## src/rtl/parity_serializer_pkg.sv

```systemverilog
// Shared types and constants for the parity serializer.
package parity_serializer_pkg;
  typedef enum logic [1:0] {IDLE, DATA, PAR, GAP} state_t;
  localparam int GAP_W = 4;
endpackage

```

## src/rtl/parity_serializer_cnt.sv

```systemverilog
// Loadable down-counter with zero flag; saturates at zero.
module parity_serializer_cnt #(
  parameter int W = 4
) (
  input  logic         clk,
  input  logic         rst,
  input  logic         load,
  input  logic [W-1:0] load_val,
  input  logic         dec,
  output logic         zero
);
  logic [W-1:0] cnt;

  always_ff @(posedge clk or negedge rst) begin
    if (!rst)                  cnt <= '0;
    else if (load)             cnt <= load_val;
    else if (dec && cnt != '0) cnt <= cnt - 1'b1;
  end

  assign zero = (cnt == '0);
endmodule

```

## src/rtl/parity_serializer.sv

```systemverilog
// Serializes a parallel word LSB-first, appends a parity bit, then idles GAP_CYCLES.
module parity_serializer
  import parity_serializer_pkg::*;
#(
  parameter int DATA_W     = 8,
  parameter int ODD_PARITY = 0,
  parameter int GAP_CYCLES = 0
) (
  input  logic              clk,
  input  logic              rst,
  input  logic [DATA_W-1:0] din,
  input  logic              din_valid,
  output logic              din_ready,
  output logic              x,
  output logic              x_valid,
  output logic              frame_start,
  output logic              busy
);
  localparam int BW = (DATA_W > 1) ? $clog2(DATA_W) : 1;
  localparam logic [BW-1:0]    BIT_LOAD = BW'(DATA_W - 1);
  localparam logic [GAP_W-1:0] GAP_LOAD = GAP_W'((GAP_CYCLES > 0) ? GAP_CYCLES - 1 : 0);

  state_t            state;
  logic [DATA_W-1:0] shreg;
  logic [DATA_W-1:0] shnext;
  logic              par;
  logic              accept;
  logic              bit_zero;
  logic              gap_zero;

  assign accept = (state == IDLE) && din_valid;
  assign shnext = shreg >> 1;

  parity_serializer_cnt #(.W(BW)) u_bitcnt (
    .clk(clk), .rst(rst), .load(accept), .load_val(BIT_LOAD),
    .dec(state == DATA), .zero(bit_zero)
  );

  parity_serializer_cnt #(.W(GAP_W)) u_gapcnt (
    .clk(clk), .rst(rst), .load(state == PAR), .load_val(GAP_LOAD),
    .dec(state == GAP), .zero(gap_zero)
  );

  // Outputs are registered with next-cycle values so x lines up with the state it describes.
  always_ff @(posedge clk or negedge rst) begin
    if (!rst) begin
      state       <= IDLE;
      shreg       <= '0;
      par         <= 1'b0;
      x           <= 1'b0;
      x_valid     <= 1'b0;
      frame_start <= 1'b0;
      busy        <= 1'b0;
      din_ready   <= 1'b1;
    end else begin
      case (state)
        IDLE: if (din_valid) begin
          state       <= DATA;
          shreg       <= din;
          par         <= (ODD_PARITY != 0);
          x           <= din[0];
          x_valid     <= 1'b1;
          frame_start <= 1'b1;
          busy        <= 1'b1;
          din_ready   <= 1'b0;
        end
        DATA: begin
          shreg       <= shnext;
          par         <= par ^ shreg[0];
          frame_start <= 1'b0;
          if (bit_zero) begin
            state <= PAR;
            x     <= par ^ shreg[0];
          end else begin
            x <= shnext[0];
          end
        end
        PAR: begin
          x       <= 1'b0;
          x_valid <= 1'b0;
          if (GAP_CYCLES > 0) begin
            state <= GAP;
          end else begin
            state     <= IDLE;
            busy      <= 1'b0;
            din_ready <= 1'b1;
          end
        end
        GAP: if (gap_zero) begin
          state     <= IDLE;
          busy      <= 1'b0;
          din_ready <= 1'b1;
        end
      endcase
    end
  end
endmodule

```

## config.mk

```make
export PLATFORM = asap7
export DESIGN_NAME = parity_serializer
export DESIGN_NICKNAME = d
export VERILOG_FILES = /design/src/rtl/parity_serializer_pkg.sv /design/src/rtl/parity_serializer_cnt.sv /design/src/rtl/parity_serializer.sv
export SDC_FILE = /design/constraint.sdc
export NUM_CORES = 1
export LEC_CHECK = 0
export ABC_AREA = 1
export BUFFER_PORTS_ARGS = -buffer_cell BUFx2_ASAP7_75t_R
export CAP_MARGIN = 40
export CORE_MARGIN = 1.2
export CORE_UTILIZATION = 35
export CORNER = TC
export DETAILED_ROUTE_END_ITERATION = 12
export PLACE_DENSITY = 0.57
export SYNTH_ARGS = -nofsm -noshare
export SYNTH_HDL_FRONTEND = slang
export SYNTH_HIERARCHICAL = 1
export SYNTH_MINIMUM_KEEP_SIZE = 0
export SYNTH_SLANG_ARGS = --single-unit
export TNS_END_PERCENT = 100
```

## constraint.sdc

```tcl
# times in ps, capacitances in fF
create_clock -name clk -period 398 [get_ports clk]
set_clock_uncertainty 20 [all_clocks]
set_input_delay 39.8 -clock clk [delete_from_list [all_inputs] [get_ports clk]]
set_output_delay 39.8 -clock clk [all_outputs]
set_load 0.5 [all_outputs]
```

Word-level counts from Yosys, hierarchy flattened:

Index checks and enable logic that the tools add are counted.

* register bits after elaboration: 23
* bits of input ports: 11
* output and inout bits: 5
* logic and storage cells: 60

* add/sub/neg operators: 2
* eq/ne operators: 6
* multiplexer cells: 22
* bitwise logic cells: 1
* reductions and logical operators: 19

Operators by type and width (number)
* $pmux W8 S2: 1
* $pmux W1 S3: 3
* $reduce_bool A3 Y1: 3
* $mux W4: 2
* $mux W8: 1
* $pmux W2 S4: 1
* $reduce_bool A2 Y1: 4
* $mux W1: 6
* $mux W2: 3
* $mux W3: 2
* $ne A2 B2 Y1 const B: 3
* $pmux W1 S2: 3
* $reduce_and A2 Y1: 3
* $reduce_and A3 Y1: 2
* $eq A2 B2 Y1 const B: 2
* $logic_not A4 Y1: 1
* $reduce_bool A4 Y1: 1
* $sub A4 B1 Y4 const B: 1
* $logic_and A1 B1 Y1: 3
* $logic_not A3 Y1: 1
* $sub A3 B1 Y3 const B: 1
* $eq A2 B1 Y1 const B: 1
* $logic_not A2 Y1: 1
* $xor A1 B1 Y1: 1

Logic depth before layout (Yosys ltp):

Gate-level depths: netlist (run 1).

* depth after elaboration: 4
* depth in mapped cells: 8
* gate-level depth less buffers: 6

Cells and area by module:

The synthesis (run 1) kept the hierarchy.

Modules (own cells, without submodules)
* parity_serializer: times used 1, cells each 98, area each 14.872 um2, seq. area each 6.065 um2
* parity_serializer_cnt (u_gapcnt): times used 1, cells each 35, area each 4.622 um2, seq. area each 1.516 um2
* parity_serializer_cnt (u_bitcnt): times used 1, cells each 25, area each 3.164 um2, seq. area each 1.137 um2

Worst setup path before layout (run 1):

Ideal clock, no wire load.

* path kind: reg-to-reg
* start: register u_gapcnt.cnt[0]
* end: register busy
* library setup time: 26.9 ps
* data arrival time: 211.8 ps
* required time: 351.1 ps
* setup slack: 139.3 ps
* stages on the path, launching flop included: 7
* buffers on the path: 0
* clock period less this slack: 258.7 ps
* cells stage by stage: DFFASRHQNx1 -> NAND2x2 -> OR2x4 -> INVx1 -> NOR3x1 -> NOR3x2 -> OAI21x1

* word-level cells in the longest chain between the ends: 3

RTL lines
* start, declared: RTL line parity_serializer_cnt.sv:12 `logic [W-1:0] cnt;`
* start signal, assigned: RTL line parity_serializer_cnt.sv:16 `else if (load) cnt <= load_val;`
* start signal, assigned: RTL line parity_serializer_cnt.sv:17 `else if (dec && cnt != '0) cnt <= cnt - 1'b1;`
* $logic_not A4 Y1: RTL line parity_serializer_cnt.sv:20 `assign zero = (cnt == '0);`
* named net gap_zero: RTL line parity_serializer.sv:29 `logic gap_zero;`
* $ne A2 B2 Y1 (no line)
* $reduce_and A3 Y1 (no line)
* end signal, assigned: RTL line parity_serializer.sv:53 `busy <= 1'b0;`
* end signal, assigned: RTL line parity_serializer.sv:64 `busy <= 1'b1;`
* end signal, assigned: RTL line parity_serializer.sv:85 `busy <= 1'b0;`
* end, declared: RTL line parity_serializer.sv:17 `output logic busy`

The timed path passes the listed nets, and every way through them passes these cells.
A chain may end at the register's enable or synchronous reset.

Worst setup path after layout (run 1):

* start: register state[0]
* end: register u_gapcnt.cnt[2]

* word-level cells in the longest chain between the ends: 3
* elaborated cells on any way between the ends: 5
* classes of those cells: 2 x eq/ne; 1 x mux; 2 x reduce/logical

RTL lines
* start, declared: RTL line parity_serializer.sv:23 `state_t state;`
* start signal, assigned: RTL line parity_serializer.sv:47 `state <= IDLE;`
* start signal, assigned: RTL line parity_serializer.sv:58 `state <= DATA;`
* start signal, assigned: RTL line parity_serializer.sv:72 `state <= PAR;`
* $eq A2 B2 Y1: RTL line parity_serializer.sv:41 `.dec(state == GAP), .zero(gap_zero)`
* $logic_and A1 B1 Y1: RTL line parity_serializer_cnt.sv:17
* $reduce_bool A2 Y1 (no line)

Several ways; a longest one is shown, not always the timed one.

==> flow_metrics.env, run 1 <==
export IMPL_cp_start_kind="register"
export IMPL_peakVddDrop_mv=3.64
export IMPL_dieHeight_um=10.4
export IMPL_synthXorXnorAreaFrac_pct=1.42
export IMPL_fp_dieW_um=10.4
export IMPL_synth_compound_area_share_pct=24.0
export IMPL_holdPathEnd="x$_DFFE_PN0P_"
export IMPL_diodes=0
export IMPL_crit_buf_inv=2
export IMPL_tightest_slew_ps=127
export IMPL_r2r_end="u_gapcnt/cnt[2]$_DFFE_PN0P_"
export IMPL_drcViolationCount=0
export IMPL_drv_slew=0
export IMPL_syn_inst=158
export IMPL_holdWs_ps=8.12
export IMPL_cap_violations=0
export IMPL_cp_arrival_ps=324
export IMPL_holdBufCountCts=20
export IMPL_port_buffers=15
export IMPL_period_needed_ps=310
export IMPL_min_from="din[0]"
export IMPL_ios=16
export IMPL_clkLatencyLatePin_ps=50
export IMPL_max_freq_mhz=3220
export IMPL_crit_chain="INVx3 > NOR2x1 > INVx2 > OR2x2 > OAI21x1 > OAI21x1"
export IMPL_wl_um=346
export IMPL_grt_max_degree=23
export IMPL_yosysTopAreaCell="DFFASRHQNx1"
export IMPL_yosysWarnings=34
export IMPL_grt_ovfl_total=0
export IMPL_num_rows=29
export IMPL_r2r_slack_ps=88
export IMPL_crit_slowest_cell="DFFASRHQNx1"
export IMPL_nets=229
export IMPL_cts_setup_buffers=0
export IMPL_syn_area_per_cell_um2=0.143
export IMPL_async_flop_share_pct=100
export IMPL_cts_max_level=1
export IMPL_synthTopCellsByArea="DFFASRHQNx1, OAI21x1, NAND2x1"
export IMPL_worstPathRequired_ps=412
export IMPL_setup_viol=0
export IMPL_yosys_most_used_dff="DFFASRHQNx1"
export IMPL_fin_ws_ps=87.8
export IMPL_finalCritPeriodShare_pct=77.9
export IMPL_gp_congestion=0.509
export IMPL_yosysSeqAreaShare_pct=38.5
export IMPL_path_delay_family="flip-flops"
export IMPL_synth_top_area_share_pct=38.5
export IMPL_clk_path_buf_depth=2
export IMPL_layout_drive_gt1_share_pct=31.8
export IMPL_outcome="completed"
export IMPL_first_pass_iters=3
export IMPL_vias=1383
export IMPL_max_stage_delay_ps=113
export IMPL_holdCritPathClass="in -> reg"
export IMPL_drt_iter0_drc=25
export IMPL_worstSetupEndpointType="register"
export IMPL_cts_tree="built"
export IMPL_core_um2=62.6
export IMPL_ff2ff_path_depth=6
export IMPL_grtUsageTotal_pct=4.25
export IMPL_cts_buffers=3
export IMPL_ys_ff_latch=23
export IMPL_synth_fa_ha_area_share_pct=0
export IMPL_clockRootBuffer="BUFx2"
export IMPL_fin_setup_tns_ps=0
export IMPL_rsz0062_at_grt="no"
export IMPL_fillers=347
export IMPL_grt_pass1_vias=1358
export IMPL_placed_area_um2=25.4
export IMPL_synth_simple_gate_area_share_pct=24.6
export IMPL_viasPerCell=5.03
export IMPL_power_leakage_nw=16.8
export IMPL_cts_resized=0
export IMPL_r2r_start="state[0]$_DFFE_PN0P_"
export IMPL_dp_slack_ps=92.5
export IMPL_max_slew_margin_rel_pct=60.4
export IMPL_hpwlAfterDp_um=250
export IMPL_hold_violations=0
export IMPL_synth_comb_area_leader="simple AND/OR/NAND/NOR gates"
export IMPL_clkTransAtPathRegs_ps=43
export IMPL_wl_per_cell_um=1.26
export IMPL_initial_core_util_pct=36.2
export IMPL_path_max_fanout=8
export IMPL_min_path_cells=5
export IMPL_powerDensity_nw_per_um2=15900
export IMPL_grt_first_pass_wirelength_um=605
export IMPL_setup_worst_path_class="reg -> reg"
export IMPL_ant_nets=0
export IMPL_critPathMostFrequentCell="OAI21x1"
export IMPL_synth_commonest_cells="DFFASRHQNx1, OAI21x1, INVx1"
export IMPL_syn_to_final_growth_pct=20.3
export IMPL_design_area_um2=27.3
export IMPL_cts_sinks=23
export IMPL_dieArea_um2=109
export IMPL_yosys_cell_types_count=35
export IMPL_synth_cell_area_um2=22.7
## worst max-delay path by stage
stage / from / to / slack, ps / cells after the start
6_report: state[0]$_DFFE_PN0P_ / u_gapcnt/cnt[2]$_DFFE_PN0P_ / 88 / 6
5_1_grt: state[0]$_DFFE_PN0P_ / u_gapcnt/cnt[2]$_DFFE_PN0P_ / 74 / 6
4_1_cts: state[0]$_DFFE_PN0P_ / u_gapcnt/cnt[2]$_DFFE_PN0P_ / 88 / 6
3_5_place_dp: state[1]$_DFFE_PN0P_ / u_gapcnt/cnt[2]$_DFFE_PN0P_ / 93 / 5
3_3_place_gp: state[1]$_DFFE_PN0P_ / u_gapcnt/cnt[2]$_DFFE_PN0P_ / 90 / 5
2_1_floorplan: u_gapcnt/cnt[0]$_DFFE_PN0P_ / busy$_DFFE_PN0P_ / 139 / 6
## metrics by stage
stage          power, W  util [%]  cells
6_report       0.000434      43.6    275
3_5_place_dp   0.000396      40.6    251
2_1_floorplan  0.000391         -    184
5_1_grt        0.000457      43.6    275
3_3_place_gp   0.000395      40.6    251
4_1_cts        0.000439      43.6    275
## routing by layer
layer	GRT usage [%]	up-vias	wire length, µm
M2	10.2	749	154
M7	0	-	0
M6	0	0	0
M3	7.97	38	164
M4	1.28	12	16
M1	-	584	-
M5	1.29	0	11
## report_power, final
group	switching, W	total (W)	internal [W]
clock network	0.0000224	0.0000408	0.0000184
registers	0.0000374	0.000153	0.000115
logic	0.000135	0.000241	0.000106
## cell usage in the layout, fill, tap and decap left out, drive strengths merged
master,netlist,final
BUF,6,39
TIEHI,3,26
INV,25,25
OAI21,23,23
DFFASRHQN,23,23
NAND2,16,16
NOR2,15,15
AND2,11,11
AOI21,9,9
AO21,7,7
NAND3,4,4
TIELO,1,4
NOR3,3,3
OA21,2,2
XOR2,2,2
AO22,2,2
OR2,2,2
AO31,1,1
OA31,1,1
AOI22,1,1
OR3,1,1
## area by class of cell
class / instances / area [µm²] / share of cell area, %
Multi-Input combinational cell: 100 / 11.3 / 41.6
Sequential cell: 23 / 8.72 / 32.0
Timing Repair Buffer: 35 / 2.55 / 9.36
Tap cell: 58 / 1.69 / 6.20
Tie cell: 30 / 1.31 / 4.81
Inverter: 25 / 1.24 / 4.55
Clock buffer: 4 / 0.423 / 1.55
## cells by family after synthesis
family / count (synthesis)
compound gates: 46
xor+xnor: 2
buf+inv: 31
flops: 23
other cells: 4
simple gates: 52
## worst reg2reg max path, delay by kind of cell, from the launching register on
family	cells	stage delay (ps)
flops	1	113
buf+inv	2	71
simple gates	2	67
compound gates	2	24
## state kept, by name (all words and copies together), names as in the netlist
signal / cells
din_ready: 1
frame_start: 1
x: 1
state: 2
shreg: 8
u_gapcnt/cnt: 4
x_valid: 1
u_bitcnt/cnt: 3
par: 1
busy: 1
No activity file was read; power rests on OpenSTA's default activity.
==> run 2, diff against run 1 <==
- ABC_AREA: 1 -> 0
- PLACE_DENSITY: 0.57 -> 0.59
- clock period: 398 -> 250 ps (I/O delays scaled with it)
==> flow_metrics.env, run 2 <==
export IMPL_outcome="completed"
export IMPL_wl_um=365
export IMPL_path_max_fanout=9
export IMPL_combPwrFrac_pct=53.1
export IMPL_synth_cell_area_um2=19.4
export IMPL_synthTopCellsByArea="DFFASRHQNx1, AO21x1, AND3x1"
export IMPL_dieArea_um2=97.0
export IMPL_largest_reg_flops=8
export IMPL_cap_violations=0
export IMPL_reg_top3="shreg x8, u_gapcnt/cnt x4, u_bitcnt/cnt x3"
export IMPL_dieHeight_um=9.85
export IMPL_worstPathRequired_ps=277
export IMPL_critPathMostFrequentCell="INVx2"
export IMPL_holdCritPathClass="in -> reg"
export IMPL_cp_arrival_ps=268
export IMPL_postLayoutCoreUtil_pct=46.0
export IMPL_initial_core_util_pct=36.0
export IMPL_drv_slew=0
export IMPL_cts_resized=0
export IMPL_grt_pass1_vias=1335
export IMPL_clkTransAtPathRegs_ps=41
export IMPL_dr_wl_m4_um=20
export IMPL_diodes=0
export IMPL_grtUsageTotal_pct=4.77
export IMPL_viasPerCell=5.48
export IMPL_worstSetupEndpointType="register"
export IMPL_fillers=283
export IMPL_finalCritPeriodShare_pct=96.4
export IMPL_max_freq_mhz=4150
export IMPL_p_sw_share_pct=38.2
export IMPL_cts_max_level=1
export IMPL_setup_worst_path_class="reg -> reg"
export IMPL_fp_dieW_um=9.85
export IMPL_ios=16
export IMPL_syn_area_per_cell_um2=0.137
export IMPL_synth_most_common_cell="DFFASRHQNx1"
export IMPL_cts_buffers=3
export IMPL_wl_per_cell_um=1.44
export IMPL_core_um2=53.9
export IMPL_final_common_cell="BUFx2"
export IMPL_syn_inst=142
export IMPL_grt_ovfl_total=0
export IMPL_max_stage_delay_ps=79
export IMPL_synth_top_area_share_pct=44.9
export IMPL_tightest_slew_ps=106
export IMPL_port_buffers=15
export IMPL_power_frac_seq_pct=36.6
export IMPL_wl_m3_um=185
export IMPL_hold_violations=0
export IMPL_cts_sinks=23
export IMPL_synth_commonest_cells="DFFASRHQNx1, INVx1, AO21x1"
export IMPL_layout_common_cells="BUFx2, TIEHIx1, DFFASRHQNx1"
export IMPL_cp_start_kind="register"
export IMPL_max_slew_margin_rel_pct=66.8
export IMPL_yosysSeqAreaShare_pct=44.9
export IMPL_grt_max_degree=24
export IMPL_crit_chain="BUFx6f > INVx2 > AND2x4 > INVx2 > AND3x1 > AO222x2"
export IMPL_powerDensity_nw_per_um2=24900
export IMPL_nets=211
export IMPL_finalNonFillerCells=253
export IMPL_drt_iter0_drc=37
export IMPL_fin_setup_tns_ps=0
export IMPL_yosysTopAreaCell="DFFASRHQNx1"
export IMPL_power_leakage_nw=16.2
export IMPL_period_needed_ps=241
export IMPL_drcViolationCount=0
export IMPL_yosys_most_used_dff="DFFASRHQNx1"
export IMPL_vias=1386
export IMPL_wl_m2_um=145
export IMPL_clockPowerShare_pct=10.3
export IMPL_rsz0062_at_grt="no"
export IMPL_gp_congestion=0.517
export IMPL_crit_slowest_cell="DFFASRHQNx1"
export IMPL_finalPower_w=0.000617
export IMPL_internal_power_w=0.000381
export IMPL_cts_tree="built"
export IMPL_regMostFlops="shreg"
export IMPL_clk_path_buf_depth=2
export IMPL_switching_power_w=0.000236
export IMPL_setup_viol=0
export IMPL_yosysWarnings=34
export IMPL_layout_drive_gt1_share_pct=35.2
export IMPL_syn_to_final_growth_pct=27.6
export IMPL_ys_ff_latch=23
export IMPL_peakVddDrop_mv=4.31
export IMPL_clkLatencyLatePin_ps=49
export IMPL_ant_nets=0
export IMPL_yosys_cell_types_count=35
export IMPL_grt_first_pass_wirelength_um=600
export IMPL_first_pass_iters=2
export IMPL_async_flop_share_pct=100
export IMPL_num_rows=27
export IMPL_hpwlAfterDp_um=277
export IMPL_clockRootBuffer="BUFx2"
export IMPL_placed_cells=237
export IMPL_holdWs_ps=2.13
==> run 2: logic make-up (layout without fill, tap and decap cells) <==
family | after synthesis | in the layout | synth area share, %
compound gates | 39 | 39 | 22.4
xor+xnor | 1 | 1 | 0.826
buf+inv | 30 | 61 | 9.98
flops | 23 | 23 | 44.9
other cells | 4 | 30 | 0.901
simple gates | 45 | 45 | 20.9
==> run 2: critical path, delay by kind of cell, from the launching register on <==
kind / cells / cell delay (ps)
compound gates: 1 / 41
buf+inv: 3 / 53
flops: 1 / 79
simple gates: 2 / 43
==> run 2: path summary, 6_finish.rpt <==
check	depth (start not counted)	startpoint	endpoint	slack, ps
max	6	state[1]$_DFFE_PN0P_	u_gapcnt/cnt[0]$_DFFE_PN0P_	9
min	4	din_valid	x_valid$_DFFE_PN0P_	2
max reg2reg	6	state[1]$_DFFE_PN0P_	u_gapcnt/cnt[0]$_DFFE_PN0P_	9
min reg2reg	1	x_valid$_DFFE_PN0P_	x_valid$_DFFE_PN0P_	36
max in group asynchronous	4	rst	din_ready$_DFFE_PN1P_	145
min in group asynchronous	4	rst	shreg[2]$_DFFE_PN0P_	11
==> run 2: power by group through the flow <==
stage          combinational (W)   clock, W  sequential [W]
2_1_floorplan           0.000273          0        0.000229
3_3_place_gp            0.000313          0        0.000231
3_5_place_dp            0.000318          0        0.000233
4_1_cts                 0.000328  0.0000645        0.000226
5_1_grt                 0.000346  0.0000681        0.000230
6_report                0.000327  0.0000635        0.000226
==> run 2: per-layer routing <==
layer | GRT usage (%) | part of all wire [%] | up-vias
M1 | - | - | 551
M2 | 10.2 | 40 | 775
M3 | 9.85 | 51 | 48
M4 | 1.20 | 5.5 | 12
M5 | 1.89 | 3.6 | 0
M6 | 0 | 0 | 0
M7 | 0 | 0 | -
==> run 2: layout make-up <==
class | instances | area (µm²) | area share (%)
sequential | 23 | 8.72 | 35.2
multi-input combinational | 85 | 8.82 | 35.6
tap | 54 | 1.57 | 6.35
clock buffer | 4 | 0.423 | 1.71
timing repair buffer | 34 | 2.77 | 11.2
tie | 30 | 1.31 | 5.29
inverter | 23 | 1.17 | 4.71
==> run 2: timing repair <==
item	in CTS	in global routing
hold buffers	9	2
setup buffers	1	0
setup endpoints to repair	2	0
hold endpoints to repair	28	2
==> run 2: per-stage QoR <==
step	setup slack [ps]	cell area, µm²
after floorplan	-4.85	20.9
after global placement	6.80	23.5
after detailed placement	4.20	23.5
after CTS	10.3	24.6
after global routing	3.57	24.8
final	9.10	24.8
